This run uses the IHP SG13G2 PDK with a modified .lib file. The gates' delay, capacitance and power values were changed, so the results differ from those of the original IHP SG13G2. The other PDK files (.lef, .gds, wire RC) are unchanged.

===== src/rtl/rd_pkg.sv =====
// Shared constants for the register-read stage: control-bundle field
// positions, default bundle width and the hard-wired zero register index.
package rd_pkg;

  localparam int CTRL_W_DEF = 16;
  localparam int ZERO_IDX   = 0;

  // Bit positions inside DecCtrl / EX_Ctrl; RD passes the bundle through untouched.
  localparam int CTRL_ALUFN_LSB   = 0;
  localparam int CTRL_ALUFN_W     = 4;
  localparam int CTRL_ALUSRC1     = 4;
  localparam int CTRL_ALUSRC2     = 5;
  localparam int CTRL_MEMWR       = 6;
  localparam int CTRL_REGWSRC_LSB = 7;
  localparam int CTRL_REGWSRC_W   = 2;
  localparam int CTRL_SHAMT_LSB   = 9;
  localparam int CTRL_SHAMT_W     = 5;

endpackage


===== src/rtl/gp_regfile.sv =====
// General-purpose register file: two combinational read ports with same-cycle
// writeback bypass, one write port, synchronous active-low clear.
module gp_regfile
  import rd_pkg::*;
#(
  parameter int DATA_W     = 32,
  parameter int REG_ADDR_W = 5,
  parameter int ZERO_REG   = 1
) (
  input  logic                  Clk,
  input  logic                  Rst,
  input  logic [REG_ADDR_W-1:0] i_ra,
  input  logic [REG_ADDR_W-1:0] i_rb,
  input  logic                  i_we,
  input  logic [REG_ADDR_W-1:0] i_wa,
  input  logic [DATA_W-1:0]     i_wd,
  output logic [DATA_W-1:0]     o_rda,
  output logic [DATA_W-1:0]     o_rdb
);

  localparam int DEPTH = 2 ** REG_ADDR_W;
  localparam logic [REG_ADDR_W-1:0] ZERO_A = REG_ADDR_W'(ZERO_IDX);

  logic [DATA_W-1:0] r_mem [DEPTH];

  logic w_wr_ok;
  logic w_zero_a;
  logic w_zero_b;

  assign w_wr_ok  = i_we && !((ZERO_REG != 0) && (i_wa == ZERO_A));
  assign w_zero_a = (ZERO_REG != 0) && (i_ra == ZERO_A);
  assign w_zero_b = (ZERO_REG != 0) && (i_rb == ZERO_A);

  // NOTE: the array is cleared on reset because the architecture promises
  // zeroed registers; this rules out a plain RAM macro for the storage.
  always_ff @(posedge Clk) begin
    if (!Rst) begin
      for (int i = 0; i < DEPTH; i++) r_mem[i] <= '0;
    end else if (w_wr_ok) begin
      r_mem[i_wa] <= i_wd;
    end
  end

  assign o_rda = w_zero_a                    ? '0   :
                 (w_wr_ok && i_wa == i_ra)   ? i_wd : r_mem[i_ra];
  assign o_rdb = w_zero_b                    ? '0   :
                 (w_wr_ok && i_wa == i_rb)   ? i_wd : r_mem[i_rb];

endmodule


===== src/rtl/rd_stage_pipe.sv =====
// Register-read stage: operand read with WB bypass, load-use bubble
// insertion, and the RD/EX pipeline register with valid/ready and flush.
module rd_stage_pipe
  import rd_pkg::*;
#(
  parameter int DATA_W     = 32,
  parameter int REG_ADDR_W = 5,
  parameter int CTRL_W     = CTRL_W_DEF,
  parameter int ZERO_REG   = 1,
  parameter int CNT_W      = 16
) (
  input  logic                  Clk,
  input  logic                  Rst,
  input  logic                  IF_Valid,
  output logic                  RD_Ready,
  input  logic [REG_ADDR_W-1:0] DecRs,
  input  logic [REG_ADDR_W-1:0] DecRt,
  input  logic [REG_ADDR_W-1:0] DecRd,
  input  logic                  DecUsesRs,
  input  logic                  DecUsesRt,
  input  logic                  DecRegWr,
  input  logic                  DecMemRd,
  input  logic [DATA_W-1:0]     DecImm,
  input  logic [CTRL_W-1:0]     DecCtrl,
  input  logic [DATA_W-1:0]     PCValP4,
  input  logic [REG_ADDR_W-1:0] WB_Rd,
  input  logic                  WB_RegWr,
  input  logic [DATA_W-1:0]     WB_RegWVal,
  input  logic                  Flush,
  input  logic                  EX_Ready,
  output logic                  EX_Valid,
  output logic [REG_ADDR_W-1:0] EX_Rs,
  output logic [REG_ADDR_W-1:0] EX_Rt,
  output logic [REG_ADDR_W-1:0] EX_Rd,
  output logic [DATA_W-1:0]     EX_RsVal,
  output logic [DATA_W-1:0]     EX_RtVal,
  output logic [DATA_W-1:0]     EX_Imm,
  output logic [DATA_W-1:0]     EX_PCValP4,
  output logic                  EX_RegWr,
  output logic                  EX_MemRd,
  output logic [CTRL_W-1:0]     EX_Ctrl,
  output logic [CNT_W-1:0]      StallCnt
);

  localparam logic [REG_ADDR_W-1:0] ZERO_A = REG_ADDR_W'(ZERO_IDX);

  logic [DATA_W-1:0] w_rs_val;
  logic [DATA_W-1:0] w_rt_val;
  logic              w_ld_dst_live;
  logic              w_hz;

  gp_regfile #(
    .DATA_W     (DATA_W),
    .REG_ADDR_W (REG_ADDR_W),
    .ZERO_REG   (ZERO_REG)
  ) u_regfile (
    .Clk   (Clk),
    .Rst   (Rst),
    .i_ra  (DecRs),
    .i_rb  (DecRt),
    .i_we  (WB_RegWr),
    .i_wa  (WB_Rd),
    .i_wd  (WB_RegWVal),
    .o_rda (w_rs_val),
    .o_rdb (w_rt_val)
  );

  // A load into the zero register produces nothing a consumer could wait on.
  assign w_ld_dst_live = (EX_Rd != ZERO_A) || (ZERO_REG == 0);
  assign w_hz = IF_Valid && EX_Valid && EX_MemRd && w_ld_dst_live &&
                ((DecUsesRs && DecRs == EX_Rd) || (DecUsesRt && DecRt == EX_Rd));

  assign RD_Ready = Flush || (EX_Ready && !w_hz);

  // NOTE: state uses non-blocking assignments so every branch sees the
  // pre-edge EX_* values; unassigned fields in a branch simply hold.
  always_ff @(posedge Clk) begin
    if (!Rst) begin
      EX_Valid   <= 1'b0;
      EX_Rs      <= '0;
      EX_Rt      <= '0;
      EX_Rd      <= '0;
      EX_RsVal   <= '0;
      EX_RtVal   <= '0;
      EX_Imm     <= '0;
      EX_PCValP4 <= '0;
      EX_RegWr   <= 1'b0;
      EX_MemRd   <= 1'b0;
      EX_Ctrl    <= '0;
      StallCnt   <= '0;
    end else if (!EX_Ready) begin
      // EX is stalled: the whole RD/EX register holds.
    end else if (Flush) begin
      EX_Valid <= 1'b0;
    end else if (w_hz) begin
      EX_Valid <= 1'b0;
      if (StallCnt != '1) StallCnt <= StallCnt + 1'b1;
    end else begin
      EX_Valid   <= IF_Valid;
      EX_Rs      <= DecRs;
      EX_Rt      <= DecRt;
      EX_Rd      <= DecRd;
      EX_RsVal   <= w_rs_val;
      EX_RtVal   <= w_rt_val;
      EX_Imm     <= DecImm;
      EX_PCValP4 <= PCValP4;
      EX_RegWr   <= DecRegWr;
      EX_MemRd   <= DecMemRd;
      EX_Ctrl    <= DecCtrl;
    end
  end

endmodule


===== config.mk =====
export PLATFORM = ihp-sg13g2
export DESIGN_NAME = rd_stage_pipe
export DESIGN_NICKNAME = d
export VERILOG_FILES = /design/src/rtl/rd_pkg.sv /design/src/rtl/gp_regfile.sv /design/src/rtl/rd_stage_pipe.sv
export SDC_FILE = /design/constraint.sdc
export NUM_CORES = 2
export LEC_CHECK = 0
export ABC_AREA = 1
export BUFFER_PORTS_ARGS = -buffer_cell sg13g2_buf_2
export CORE_UTILIZATION = 55
export DETAILED_ROUTE_END_ITERATION = 10
export LIB_FILES = /design/modified/sg13g2_stdcell_typ_1p20V_25C.lib
export MAX_ROUTING_LAYER = Metal4
export PLACE_DENSITY = 0.83
export REMOVE_ABC_BUFFERS = 1
export SLEW_MARGIN = 5
export SYNTH_ARGS = -nofsm -noshare
export SYNTH_HDL_FRONTEND = slang
export SYNTH_SLANG_ARGS = --single-unit

===== constraint.sdc =====
create_clock -name Clk -period 4.6 [get_ports Clk]
set_input_delay 0 -clock Clk [delete_from_list [all_inputs] [get_ports Clk]]
set_output_delay 0 -clock Clk [all_outputs]
set_load 0.01 [all_outputs]

===== ihp-sg13g2_excerpts/config.mk =====
# Excerpt of ihp-sg13g2/config.mk
# A value set with ?= is a default, which the design's own settings replace.
export DONT_USE_CELLS += \
sg13g2_lgcp_1 \
sg13g2_sighold \
sg13g2_slgcp_1 \
sg13g2_dfrbp_2
export IO_PLACER_V ?= Metal2
export IO_PLACER_H ?= Metal3
export CORE_MARGIN ?= 17.5
export PLACE_DENSITY ?= 0.65
export MIN_ROUTING_LAYER    ?= Metal2
export MAX_ROUTING_LAYER    ?= Metal5

===== ihp-sg13g2_excerpts/tech.lef =====
# Excerpt of ihp-sg13g2/lef/sg13g2_tech.lef
LAYER Metal1
  TYPE ROUTING ;
  DIRECTION HORIZONTAL ;
  PITCH 0.42 ;
  WIDTH 0.16 ;
END Metal1
LAYER Metal2
  TYPE ROUTING ;
  DIRECTION VERTICAL ;
  PITCH 0.48 ;
  WIDTH 0.20 ;
END Metal2
LAYER Metal3
  TYPE ROUTING ;
  DIRECTION HORIZONTAL ;
  PITCH 0.42 ;
  WIDTH 0.20 ;
END Metal3
LAYER Metal4
  TYPE ROUTING ;
  DIRECTION VERTICAL ;
  PITCH 0.48 ;
  WIDTH 0.20 ;
END Metal4
LAYER Metal5
  TYPE ROUTING ;
  DIRECTION HORIZONTAL ;
  PITCH 0.42 ;
  WIDTH 0.20 ;
END Metal5
# Excerpt of ihp-sg13g2/lef/sg13g2_stdcell.lef
SITE CoreSite
  CLASS CORE ;
  SIZE 0.48 BY 3.78 ;
END CoreSite

===== ihp-sg13g2_excerpts/setRC.tcl =====
# Excerpt of ihp-sg13g2/setRC.tcl
# kohm/um and pF/um, for estimates until the routed wires are extracted.
set_layer_rc -layer Metal2 -resistance 2.53519E-03 -capacitance 1.69121E-04
set_layer_rc -layer Metal3 -resistance 1.54329E-03 -capacitance 1.82832E-04
set_layer_rc -layer Metal4 -resistance 6.31424E-04 -capacitance 1.66454E-04
set_layer_rc -layer Metal5 -resistance 6.84051E-04 -capacitance 8.57431E-05
set_wire_rc -signal -resistance 2.07259E-03 -capacitance 1.73072E-04
set_wire_rc -clock -resistance 2.48603E-03 -capacitance 1.44812E-04

===== ihp-sg13g2_excerpts/modified/cells.lib =====
/* modified .lib (not the original values) */
/* An excerpt, not the whole library; the values are the modified ones that the flow read. Cells:
   for some kinds of gate, the type with the most instances after synthesis. Some cells of the worst
   setup path after synthesis are included. Delay tables are given for some arcs of that path, cut
   to the rows and columns near its slews and loads. The other tables are samples, cut to their
   first index points. Everything else is left out. */
/* /design/modified/sg13g2_stdcell_typ_1p20V_25C.lib (modified) */
library (sg13g2_stdcell_typ_1p20V_25C) {
  delay_model : table_lookup;
  capacitive_load_unit (1,pf);
  leakage_power_unit : "1pW";
  time_unit : "1ns";
  voltage_unit : "1V";
  nom_voltage : 1.2;
  power_lut_template (POWER_7x7ds1) {
    variable_1 : input_transition_time;
    variable_2 : total_output_net_capacitance;
  }
  lu_table_template (TIMING_DELAY_7x7ds1) {
    variable_1 : input_net_transition;
    variable_2 : total_output_net_capacitance;
  }
  power_lut_template (passive_POWER_7x1ds1) {
    variable_1 : input_transition_time;
  }
  cell (sg13g2_a21oi_1) {
    area : 9.072;
    cell_leakage_power : 116.767;
    pin (Y) {
      direction : "output";
      function : "!((A1*A2)+B1)";
      max_capacitance : 0.3;
      timing () {
        related_pin : "A1";
        timing_sense : negative_unate;
        timing_type : combinational;
        cell_rise (TIMING_DELAY_7x7ds1) {
          index_1 ("0.0186, 0.0966, 0.174");
          index_2 ("0.001, 0.0234, 0.039");
          values ( \
            "0.0647361, 0.24661, 0.370856", \
            "0.100254, 0.291404, 0.416234", \
            "0.119697, 0.329064, 0.455483" \
          );
        }
      }
    }
    pin (A1) {
      direction : "input";
      capacitance : 0.00280295;
      rise_capacitance : 0.00277691;
      fall_capacitance : 0.00282899;
    }
    pin (A2) {
      direction : "input";
      capacitance : 0.00283603;
      rise_capacitance : 0.00287911;
      fall_capacitance : 0.00279294;
    }
    pin (B1) {
      direction : "input";
      capacitance : 0.00267681;
      rise_capacitance : 0.00274238;
      fall_capacitance : 0.00261124;
    }
  }
  cell (sg13g2_and3_1) {
    area : 12.7008;
    cell_leakage_power : 306.524;
    pin (X) {
      direction : "output";
      function : "(A*B*C)";
      max_capacitance : 0.3;
      timing () {
        related_pin : "A";
        timing_sense : positive_unate;
        timing_type : combinational;
        cell_rise (TIMING_DELAY_7x7ds1) {
          index_1 ("0.0186, 0.0966, 0.174");
          index_2 ("0.001, 0.0234");
          values ( \
            "0.124063, 0.228401", \
            "0.167946, 0.272989", \
            "0.199892, 0.307053" \
          );
        }
      }
    }
    pin (A) {
      direction : "input";
      capacitance : 0.00243429;
      rise_capacitance : 0.00242746;
      fall_capacitance : 0.00244112;
    }
    pin (B) {
      direction : "input";
      capacitance : 0.00241383;
      rise_capacitance : 0.00245427;
      fall_capacitance : 0.0023734;
    }
    pin (C) {
      direction : "input";
      capacitance : 0.00242158;
      rise_capacitance : 0.00247355;
      fall_capacitance : 0.00236962;
    }
  }
  cell (sg13g2_buf_1) {
    area : 7.2576;
    cell_leakage_power : 222.84;
    pin (X) {
      direction : "output";
      function : "A";
      max_capacitance : 0.3;
    }
    pin (A) {
      direction : "input";
      capacitance : 0.00201442;
      rise_capacitance : 0.00204053;
      fall_capacitance : 0.0019883;
    }
  }
  cell (sg13g2_buf_4) {
    area : 14.5152;
    pin (X) {
      direction : "output";
      function : "A";
      max_capacitance : 1.2;
      timing () {
        related_pin : "A";
        timing_sense : positive_unate;
        timing_type : combinational;
        cell_fall (TIMING_DELAY_7x7ds1) {
          index_1 ("0.0186, 0.0966");
          index_2 ("0.001, 0.0936");
          values ( \
            "0.0880469, 0.178571", \
            "0.140782, 0.232728" \
          );
        }
      }
    }
    pin (A) {
      direction : "input";
      capacitance : 0.00329491;
      rise_capacitance : 0.00343469;
      fall_capacitance : 0.00315515;
    }
  }
  cell (sg13g2_buf_8) {
    area : 23.5872;
    pin (X) {
      direction : "output";
      function : "A";
      max_capacitance : 2.4;
      timing () {
        related_pin : "A";
        timing_sense : positive_unate;
        timing_type : combinational;
        cell_rise (TIMING_DELAY_7x7ds1) {
          index_1 ("0.0186, 0.0966");
          index_2 ("0.001, 0.1872, 0.312");
          values ( \
            "0.0787773, 0.181483, 0.243335", \
            "0.132087, 0.23645, 0.298092" \
          );
        }
      }
    }
    pin (A) {
      direction : "input";
      capacitance : 0.00762354;
      rise_capacitance : 0.00775088;
      fall_capacitance : 0.00749622;
    }
  }
  cell (sg13g2_dfrbpq_1) {
    area : 48.9888;
    cell_leakage_power : 1041.45;
    pin (Q) {
      direction : "output";
      function : "IQ";
      max_capacitance : 0.3;
      timing () {
        related_pin : "CLK";
        timing_sense : non_unate;
        timing_type : rising_edge;
        cell_rise (TIMING_DELAY_7x7ds1) {
          index_1 ("0.0186, 0.0966");
          index_2 ("0.001, 0.0234");
          values ( \
            "0.162564, 0.230418", \
            "0.201638, 0.27009" \
          );
        }
      }
    }
    pin (CLK) {
      direction : "input";
      capacitance : 0.00282507;
      rise_capacitance : 0.00302874;
      fall_capacitance : 0.00258746;
      internal_power () {
        rise_power (passive_POWER_7x1ds1) {
          index_1 ("0.0186, 0.0966, 0.174");
          values ( \
            "0.00927931, 0.00895482, 0.008977" \
          );
        }
      }
    }
    pin (D) {
      direction : "input";
      capacitance : 0.00144801;
      rise_capacitance : 0.00143772;
      fall_capacitance : 0.00145831;
    }
    pin (RESET_B) {
      direction : "input";
      capacitance : 0.00518839;
      rise_capacitance : 0.00519852;
      fall_capacitance : 0.00517995;
    }
    ff (IQ,IQN) {
      clear : "RESET_B'";
      clocked_on : "CLK";
      next_state : "D";
    }
  }
  cell (sg13g2_inv_1) {
    area : 5.4432;
    cell_leakage_power : 91.9847;
    pin (Y) {
      direction : "output";
      function : "!(A)";
      max_capacitance : 0.3;
      timing () {
        related_pin : "A";
        timing_sense : negative_unate;
        timing_type : combinational;
        cell_rise (TIMING_DELAY_7x7ds1) {
          index_1 ("0.0186, 0.0966, 0.174");
          index_2 ("0.001, 0.0234, 0.039");
          values ( \
            "0.0255002, 0.105272, 0.15889", \
            "0.0493934, 0.15795, 0.213704", \
            "0.0613295, 0.199677, 0.261934" \
          );
        }
      }
    }
    pin (A) {
      direction : "input";
      capacitance : 0.00324022;
      rise_capacitance : 0.0032987;
      fall_capacitance : 0.00318175;
    }
  }
  cell (sg13g2_mux2_1) {
    area : 18.144;
    cell_leakage_power : 248.802;
    pin (X) {
      direction : "output";
      function : "(!S*A0)+(S*A1)";
      max_capacitance : 0.3;
      timing () {
        related_pin : "A0";
        timing_sense : positive_unate;
        timing_type : combinational;
        cell_rise (TIMING_DELAY_7x7ds1) {
          index_1 ("0.0186, 0.0966");
          index_2 ("0.001, 0.0234");
          values ( \
            "0.0824283, 0.156109", \
            "0.119481, 0.193509" \
          );
        }
      }
    }
    pin (A0) {
      direction : "input";
      capacitance : 0.0025303;
      rise_capacitance : 0.00256894;
      fall_capacitance : 0.00249165;
    }
    pin (A1) {
      direction : "input";
      capacitance : 0.002625;
      rise_capacitance : 0.00266348;
      fall_capacitance : 0.00258651;
    }
    pin (S) {
      direction : "input";
      capacitance : 0.00459578;
      rise_capacitance : 0.0046379;
      fall_capacitance : 0.00455367;
    }
  }
  cell (sg13g2_nand2_1) {
    area : 7.2576;
    cell_leakage_power : 92.62;
    pin (Y) {
      direction : "output";
      function : "!(A*B)";
      max_capacitance : 0.3;
      internal_power () {
        related_pin : "B";
        rise_power (POWER_7x7ds1) {
          index_1 ("0.0186, 0.0966");
          index_2 ("0.001, 0.0234");
          values ( \
            "0.00122762, 0.00132047", \
            "0.00113161, 0.0012348" \
          );
        }
      }
    }
    pin (A) {
      direction : "input";
      capacitance : 0.00268391;
      rise_capacitance : 0.00272271;
      fall_capacitance : 0.00264512;
    }
    pin (B) {
      direction : "input";
      capacitance : 0.00276965;
      rise_capacitance : 0.00287931;
      fall_capacitance : 0.00265999;
    }
  }
  cell (sg13g2_nand4_1) {
    area : 10.8864;
    pin (Y) {
      direction : "output";
      function : "!(A*B*C*D)";
      max_capacitance : 0.3;
      timing () {
        related_pin : "A";
        timing_sense : negative_unate;
        timing_type : combinational;
        cell_fall (TIMING_DELAY_7x7ds1) {
          index_1 ("0.0186, 0.0966, 0.174");
          index_2 ("0.001, 0.0234, 0.039");
          values ( \
            "0.0508566, 0.210227, 0.319256", \
            "0.0741226, 0.239856, 0.349294", \
            "0.0905157, 0.269443, 0.37957" \
          );
        }
      }
    }
    pin (A) {
      direction : "input";
      capacitance : 0.00267006;
      rise_capacitance : 0.0026993;
      fall_capacitance : 0.00264081;
    }
    pin (B) {
      direction : "input";
      capacitance : 0.00279962;
      rise_capacitance : 0.00288949;
      fall_capacitance : 0.00270973;
    }
    pin (C) {
      direction : "input";
      capacitance : 0.00281704;
      rise_capacitance : 0.00291873;
      fall_capacitance : 0.00271534;
    }
    pin (D) {
      direction : "input";
      capacitance : 0.00278939;
      rise_capacitance : 0.00290278;
      fall_capacitance : 0.002676;
    }
  }
  cell (sg13g2_nor2_1) {
    area : 7.2576;
    cell_leakage_power : 138.482;
    pin (Y) {
      direction : "output";
      function : "!(A+B)";
      max_capacitance : 0.3;
      timing () {
        related_pin : "B";
        timing_sense : negative_unate;
        timing_type : combinational;
        cell_fall (TIMING_DELAY_7x7ds1) {
          index_1 ("0.0186, 0.0966, 0.174");
          index_2 ("0.001, 0.0234");
          values ( \
            "0.0236938, 0.0796398", \
            "0.0466522, 0.129363", \
            "0.0589071, 0.16649" \
          );
        }
      }
    }
    pin (A) {
      direction : "input";
      capacitance : 0.0031319;
      rise_capacitance : 0.00310255;
      fall_capacitance : 0.00316126;
    }
    pin (B) {
      direction : "input";
      capacitance : 0.00300663;
      rise_capacitance : 0.00308255;
      fall_capacitance : 0.0029307;
    }
  }
  cell (sg13g2_nor2b_2) {
    area : 12.7008;
    pin (Y) {
      direction : "output";
      function : "!(A+!B_N)";
      max_capacitance : 0.6;
      timing () {
        related_pin : "B_N";
        timing_sense : positive_unate;
        timing_type : combinational;
        cell_rise (TIMING_DELAY_7x7ds1) {
          index_1 ("0.0186, 0.0966");
          index_2 ("0.001, 0.0468, 0.078");
          values ( \
            "0.0848419, 0.231101, 0.328082", \
            "0.125911, 0.272297, 0.369587" \
          );
        }
      }
    }
    pin (A) {
      direction : "input";
      capacitance : 0.0058418;
      rise_capacitance : 0.00600282;
      fall_capacitance : 0.00568079;
    }
    pin (B_N) {
      direction : "input";
      capacitance : 0.00276088;
      rise_capacitance : 0.00280677;
      fall_capacitance : 0.002715;
    }
  }
  cell (sg13g2_nor3_2) {
    area : 16.3296;
    pin (Y) {
      direction : "output";
      function : "!(A+B+C)";
      max_capacitance : 0.6;
      timing () {
        related_pin : "C";
        timing_sense : negative_unate;
        timing_type : combinational;
        cell_rise (TIMING_DELAY_7x7ds1) {
          index_1 ("0.0186, 0.0966");
          index_2 ("0.001, 0.0468, 0.078");
          values ( \
            "0.0500017, 0.273808, 0.42202", \
            "0.0750896, 0.305466, 0.454452" \
          );
        }
      }
    }
    pin (A) {
      direction : "input";
      capacitance : 0.00593248;
      rise_capacitance : 0.00586473;
      fall_capacitance : 0.00600023;
    }
    pin (B) {
      direction : "input";
      capacitance : 0.00592435;
      rise_capacitance : 0.00592265;
      fall_capacitance : 0.00592604;
    }
    pin (C) {
      direction : "input";
      capacitance : 0.00573901;
      rise_capacitance : 0.00591544;
      fall_capacitance : 0.00556256;
    }
  }
  cell (sg13g2_o21ai_1) {
    area : 9.072;
    cell_leakage_power : 252.014;
    pin (Y) {
      direction : "output";
      function : "!((A1+A2)*B1)";
      max_capacitance : 0.3;
      timing () {
        related_pin : "A1";
        timing_sense : negative_unate;
        timing_type : combinational;
        cell_rise (TIMING_DELAY_7x7ds1) {
          index_1 ("0.0186, 0.0966, 0.174");
          index_2 ("0.001, 0.0234");
          values ( \
            "0.0735256, 0.24599", \
            "0.104883, 0.281635", \
            "0.125272, 0.312142" \
          );
        }
      }
      internal_power () {
        related_pin : "B1";
        rise_power (POWER_7x7ds1) {
          index_1 ("0.0186, 0.0966");
          index_2 ("0.001, 0.0234, 0.039");
          values ( \
            "0.00150174, 0.00195714, 0.00195038", \
            "0.00136574, 0.00174785, 0.0017824" \
          );
        }
      }
    }
    pin (A1) {
      direction : "input";
      capacitance : 0.00306811;
      rise_capacitance : 0.0031524;
      fall_capacitance : 0.00298382;
    }
    pin (A2) {
      direction : "input";
      capacitance : 0.00303995;
      rise_capacitance : 0.00321006;
      fall_capacitance : 0.00286983;
    }
    pin (B1) {
      direction : "input";
      capacitance : 0.00292076;
      rise_capacitance : 0.00300265;
      fall_capacitance : 0.00283887;
    }
  }
  cell (sg13g2_tiehi) {
    area : 7.2576;
    cell_leakage_power : 84.1958;
    pin (L_HI) {
      direction : "output";
      function : "1";
    }
  }
  cell (sg13g2_xnor2_1) {
    area : 14.5152;
    cell_leakage_power : 364.214;
    pin (Y) {
      direction : "output";
      function : "!(A^B)";
      max_capacitance : 0.3;
      timing () {
        related_pin : "A";
        timing_sense : non_unate;
        timing_type : combinational;
        cell_rise (TIMING_DELAY_7x7ds1) {
          index_1 ("0.0186, 0.0966");
          index_2 ("0.001, 0.0234");
          values ( \
            "0.069083, 0.236747", \
            "0.104061, 0.2776" \
          );
        }
      }
    }
    pin (A) {
      direction : "input";
      capacitance : 0.00640884;
      rise_capacitance : 0.00644668;
      fall_capacitance : 0.006371;
    }
    pin (B) {
      direction : "input";
      capacitance : 0.00580067;
      rise_capacitance : 0.00582496;
      fall_capacitance : 0.00577639;
    }
  }
}

The following results are with the modified .lib, not the original.
After elaboration in Yosys (flattened, before gate mapping)
Memories as Yosys holds them, arrays and structs flattened.
Cells that the tools add are included.

word-level totals
  memory bits (writable) = 1024
  bits of input ports = 142
  memories = 1
  word-level logic and storage cells = 55
  register bits = 178
  output and inout port bits = 179

cells by class
  multiplexer cells = 13
  bitwise operators = 2
  reductions and logical operators = 21
  add/sub/neg operators = 1
  equal/unequal tests = 5

memories
  memory           depth  bits a word  rd ports  clocked after Yosys merged registers in  wr ports  line              RTL
  u_regfile.r_mem  32     32           2         0                                        32        gp_regfile.sv:24  logic [DATA_W-1:0] r_mem [DEPTH];

operators by type and width
  kind                                                              number
  32-bit 2-to-1 mux                                                 5
  32-bit OR reduction                                               1
  5-bit == test                                                     4
  16-bit by 1-bit adder with 16-bit output (second input constant)  1
  16-bit inequality test (second input constant)                    1
  5-bit logical NOT                                                 3
  1-bit logical AND                                                 10
  1-bit 2-to-1 mux                                                  7
  5-bit 2-to-1 mux                                                  1
  5-bit nonzero test                                                1
  4-bit AND reduction                                               1
  3-bit AND reduction                                               1
  1-bit logical NOT                                                 2
  1-bit logical OR                                                  2
  1-bit inverter                                                    2

Longest topological paths before layout
  depth in word-level cells = 8
  mapped depth = 20
  depth with buffers taken out = 15

By module
Synthesis repeated with hierarchy kept, for this count alone.

second synthesis, totals
  cell total of the unflattened synthesis = 9593
  area total of the unflattened synthesis = 131544.0 um^2

by module, submodules not included
  module         cells each  times used  area an instance (um^2)  seq. area each (um^2)
  gp_regfile     8722        1           117217.5                 48596.9
  rd_stage_pipe  871         1           14326.5                  8720.0

Least setup slack after synthesis
No wires, ideal clock.

  path type = register to register
  start = reg StallCnt[1]
  end = reg StallCnt[0]
  cell stages (with the launch flop) = 17
  library setup time = 0.123 ns
  arrival = 1.790 ns
  path buffers = 6
  data required time = 4.477 ns
  period minus slack after synthesis = 1.912 ns
  setup slack = 2.688 ns
  path through = dfrbpq_1 > buf_8 > nand3_1 > buf_4 > nor3_2 > nand4_1 > buf_4 > nor2b_2 > nand4_1 > nor2b_2 > nand4_1 > buf_4 > nand2_2 > buf_16 > buf_16 > nor2b_2 > nor2_1

between the ends
  longest elaborated chain between the ends = 2

RTL lines
  item                                  line                 RTL
  start: declaration                    rd_stage_pipe.sv:42  output logic [CNT_W-1:0] StallCnt
  start signal: assignment              rd_stage_pipe.sv:97  if (StallCnt != '1) StallCnt <= StallCnt + 1'b1;
  16-bit inequality test                rd_stage_pipe.sv:97
  4-bit AND reduction (no source line)  n/a

No other way between the ends.
A chain may end at the register's enable or synchronous reset.

Use of the excerpt's cells after synthesis
instances and area
  cell                           number  total area (um^2)
  nand2_1                        2167    15727.2
  o21ai_1                        1893    17173.3
  dfrbpq_1                       1170    57316.9
  inv_1                          738     4017.1
  a21oi_1                        454     4118.7
  buf_1                          404     2932.1
  nor2_1                         251     1821.7
  buf_4                          118     1712.8
  nand4_1                        109     1186.6
  buf_8                          51      1202.9
  xnor2_1                        13      188.7
  nor3_2                         8       130.6
  nor2b_2                        4       50.8
  mux2_1                         1       18.1
  and3_1                         1       12.7
  tiehi                          1       7.3
  types not in the excerpt (15)  1497    14278.0
  total                          8880    121895.5

Cell delays on the worst setup path before layout
No wires, ideal clock.

launch
  path type = register to register
  clock arrival at the launching flip-flop = 0.0000 ns

arcs
  cell      pins      edges         input transition (ns)  fanout  output load (pF)  cell delay (ns)
  dfrbpq_1  CLK -> Q  rise -> rise  0.0000                 2       0.0178            0.2039
  buf_8     A -> X    rise -> rise  0.0847                 4       0.0176            0.1332
  nand3_1   B -> Y    rise -> fall  0.0359                 1       0.0032            0.0643
  buf_4     A -> X    fall -> fall  0.0501                 3       0.0142            0.1224
  nor3_2    C -> Y    fall -> rise  0.0381                 4       0.0145            0.1225
  nand4_1   A -> Y    rise -> fall  0.1386                 1       0.0032            0.0996
  buf_4     A -> X    fall -> fall  0.0810                 3       0.0141            0.1432
  nor2b_2   A -> Y    fall -> rise  0.0395                 3       0.0114            0.0734
  nand4_1   A -> Y    rise -> fall  0.0730                 2       0.0115            0.1436
  nor2b_2   A -> Y    fall -> rise  0.1463                 2       0.0054            0.0799
  nand4_1   A -> Y    rise -> fall  0.0671                 1       0.0032            0.0810
  buf_4     A -> X    fall -> fall  0.0714                 7       0.0210            0.1435
  nand2_2   A -> Y    fall -> rise  0.0459                 1       0.0154            0.0449
  buf_16    A -> X    rise -> rise  0.0467                 4       0.0363            0.1079
  buf_16    A -> X    rise -> rise  0.0342                 10      0.0303            0.0978
  nor2b_2   B_N -> Y  rise -> rise  0.0314                 1       0.0031            0.0982
  nor2_1    B -> Y    rise -> fall  0.0368                 1       0.0015            0.0303

end of the path
  arrival = 1.7898 ns
  data required time = 4.4774 ns
  setup slack = 2.6876 ns

The following results are with the modified .lib, not the original.
==> metrics.cfg <==
[final_layout]
final_cell_mix=nand2_1, o21ai_1, dfrbpq_1, tiehi, buf_1
areaGrowthSynthToFinish_pct=18.48
layout.nets=11070
multi_input_area_um2=51700
fillers=10850
final_common_cell=nand2_1
regArea_um2=57320
layout-drive-gt1-share=0.05301

[placement]
dp_hpwl_mm=283.6
io_buffers=320
gp_congestion=0.7420

[global_routing]
antenna_found_initial=4
grt_pass1_wl_mm=550.4
gr-usage-all-layers=0.2559
grt_use_metal2=0.4342
grt_use_metal3=0.2992
grt_util_metal4=0.02366
grt_max_degree=17
grt_pass1_vias=67200
top_usage_layer=Metal2
overflow=0

[worst_hold_path]
hp-start=WB_RegWVal[0]
hold_depth=4
hold_path_class=primary input to flip-flop
min_to=u_regfile.r_mem[3][0]

[synthesis]
synth-main-ff-cell=dfrbpq_1
syn_avg_cell_area_um2=13.73
yosysUniqueCellTypes=31
synthXorXnorAreaFrac=0.002858
synth_compound_gate_area_share=0.1847
synth_area_um2=121900
yosys.area_share.simple=0.2364
postSynthCellCount=8880
ys_ff_latch=1170
synth_comb_area_leader=simple AND/OR/NAND/NOR gates
yosysWarnings=1
muxShareOfSynthArea=0.0001488
ys_seq_area_frac=0.4702

[route]
wl_per_cell_um=35.00
drt-pass1-iter-count=9
drtIter0Drc=9109
vias=74600
drc=0
via_per_inst=6.817
ant_nets=0
wirelength_mm=383.0

[clocking]
h-tree-depth=5
clockBufferDepth=4
hold_buffers=135
cts.sink_count=1170
tritoncts=done
clk_root_buffer_cell=buf_16
clk_pin_slew_worst_paths_ps=40
insertion_delay_ps=630
cts_setup_buffers=0
cts_made_buffers=196
cts.repair.resized=0

[timing]
fmax_mhz=278.5
min_period_ps=3590
slew_violations=0
slew-limit-headroom=0.6438
rsz0062_at_grt=false
period_share=0.7805
hold_viol=0
tns_ps=0
holdWs_ps=133.6
clock_skew_ps=20.49
tightest_slew_ps=893.2
finalSetupViolCount=0
drv_fanout=1

[worst_setup_path]
cp_max_fo=8
r2r-start=EX_Rd[1]
crit-reg2reg-capture=EX_RtVal[19]
required_ps=5060
arrival_ps=4050
cp-end-kind=flip-flop
start_kind=primary input
rrSetupSlack_ps=1120
setup.worst_path.class=primary input to flip-flop
reg2regPathDepth=15

[floorplanning]
die_y_um=505.8
tap_cells=0
std_cell_rows=124
core_um2=220500
start_util=0.5529
dieArea_um2=255800
die_w_um=505.8
io_pins=321

[pwr]
leakage_nw=8815
ir_worst_vdd_uv=11240
power_per_cell_area_nw_per_um2=164.8

[run_status]
violations=max-fanout violations
status=complete, but fails checks

[run]
drv_cap=0

## routing by layer
| metal | up-vias | wire length (um) |
|---|---|---|
| Metal5 | - | 0 |
| Metal4 | 0 | 53730 |
| Metal3 | 7024 | 173200 |
| Metal2 | 34640 | 156100 |
| Metal1 | 32930 | - |
## report_power, final
part	switching (W)	internal, W
combinational	0.00144	0.000480
clock	0.00329	0.00682
sequential	0.0000661	0.0117
total	0.00480	0.0190
## worst max-delay path by stage
stage	startpoint	to	slack (ps)	cells after the start
3_3_place_gp	DecRs[3]	EX_RtVal[19]	1140	15
6_report	WB_Rd[1]	u_regfile.r_mem[9][21]	1010	15
2_1_floorplan	DecRt[1]	EX_RtVal[10]	-3720	14
5_1_grt	EX_Rd[4]	EX_RtVal[19]	840	15
3_5_place_dp	DecRs[3]	EX_RtVal[19]	1100	15
4_1_cts	EX_Rd[4]	EX_RtVal[19]	1240	15
## kinds of logic after synthesis
family | Yosys count
compound gates | 2447
xor+xnor | 24
buf+inv | 1632
flops | 1170
mux | 1
other cells | 1
simple gates | 3605
## final cells by class
| cell class | count | area share |
|---|---|---|
| tie | 1170 | 0.05879 |
| multi-input combinational | 6077 | 0.3580 |
| clock buffer | 210 | 0.06596 |
| inverter | 744 | 0.02812 |
| sequential | 1170 | 0.3969 |
| antenna | 2 | 0.00007538 |
| timing repair buffer | 1570 | 0.09224 |
## critical path: stages
cell and delay (ps):
dlygate4sd3_1 640, buf_2 310, nor2_1 380, nand2_1 110, nand2_1 70, nor3_1 60
inv_1 160, nor3_2 90, dlygate4sd3_1 580, nand2_1 70, nor2b_1 400, buf_1 470
buf_1 510, nand2_1 130, o21ai_1 80
## state kept, by name (all words and copies together), names as in the netlist
name,cells
EX_Imm,32
EX_Rd,5
EX_Rt,5
EX_Ctrl,16
EX_Rs,5
EX_RegWr,1
StallCnt,16
u_regfile.r_mem,992
EX_RtVal,32
EX_MemRd,1
EX_Valid,1
EX_PCValP4,32
EX_RsVal,32
## Yosys cell counts (8+ instances only)
| cell type | number | area, um^2 |
|---|---|---|
| nor3_1 | 50 | 453.6 |
| a21oi_1 | 454 | 4119 |
| nor2_1 | 251 | 1822 |
| a21o_1 | 58 | 736.6 |
| nor2b_1 | 39 | 353.8 |
| dfrbpq_1 | 1170 | 57320 |
| nand2b_1 | 180 | 1633 |
| inv_1 | 738 | 4017 |
| buf_8 | 51 | 1203 |
| buf_2 | 312 | 2830 |
| buf_1 | 404 | 2932 |
| nor3_2 | 8 | 130.6 |
| nand3_1 | 727 | 6595 |
| a22oi_1 | 35 | 379.7 |
| xnor2_1 | 13 | 188.7 |
| nand3b_1 | 58 | 736.6 |
| nand4_1 | 109 | 1187 |
| buf_4 | 118 | 1713 |
| nand2_1 | 2167 | 15730 |
| xor2_1 | 11 | 159.7 |
| o21ai_1 | 1893 | 17170 |
## metrics by stage
stage,cell area (um^2),std cells,total power (W),util,worst slack [ps]
floorplan,121600,9161,0.01276,-,-3723
global placement,132700,10600,0.01354,0.6018,1142
detailed placement,132700,10600,0.01358,0.6018,1102
CTS,144400,10940,0.02351,0.6550,1236
global route,144400,10940,0.02418,0.6550,843.7
finish,144400,10940,0.02380,0.6550,1010
Note: power is estimated with default switching activity, not from simulation.
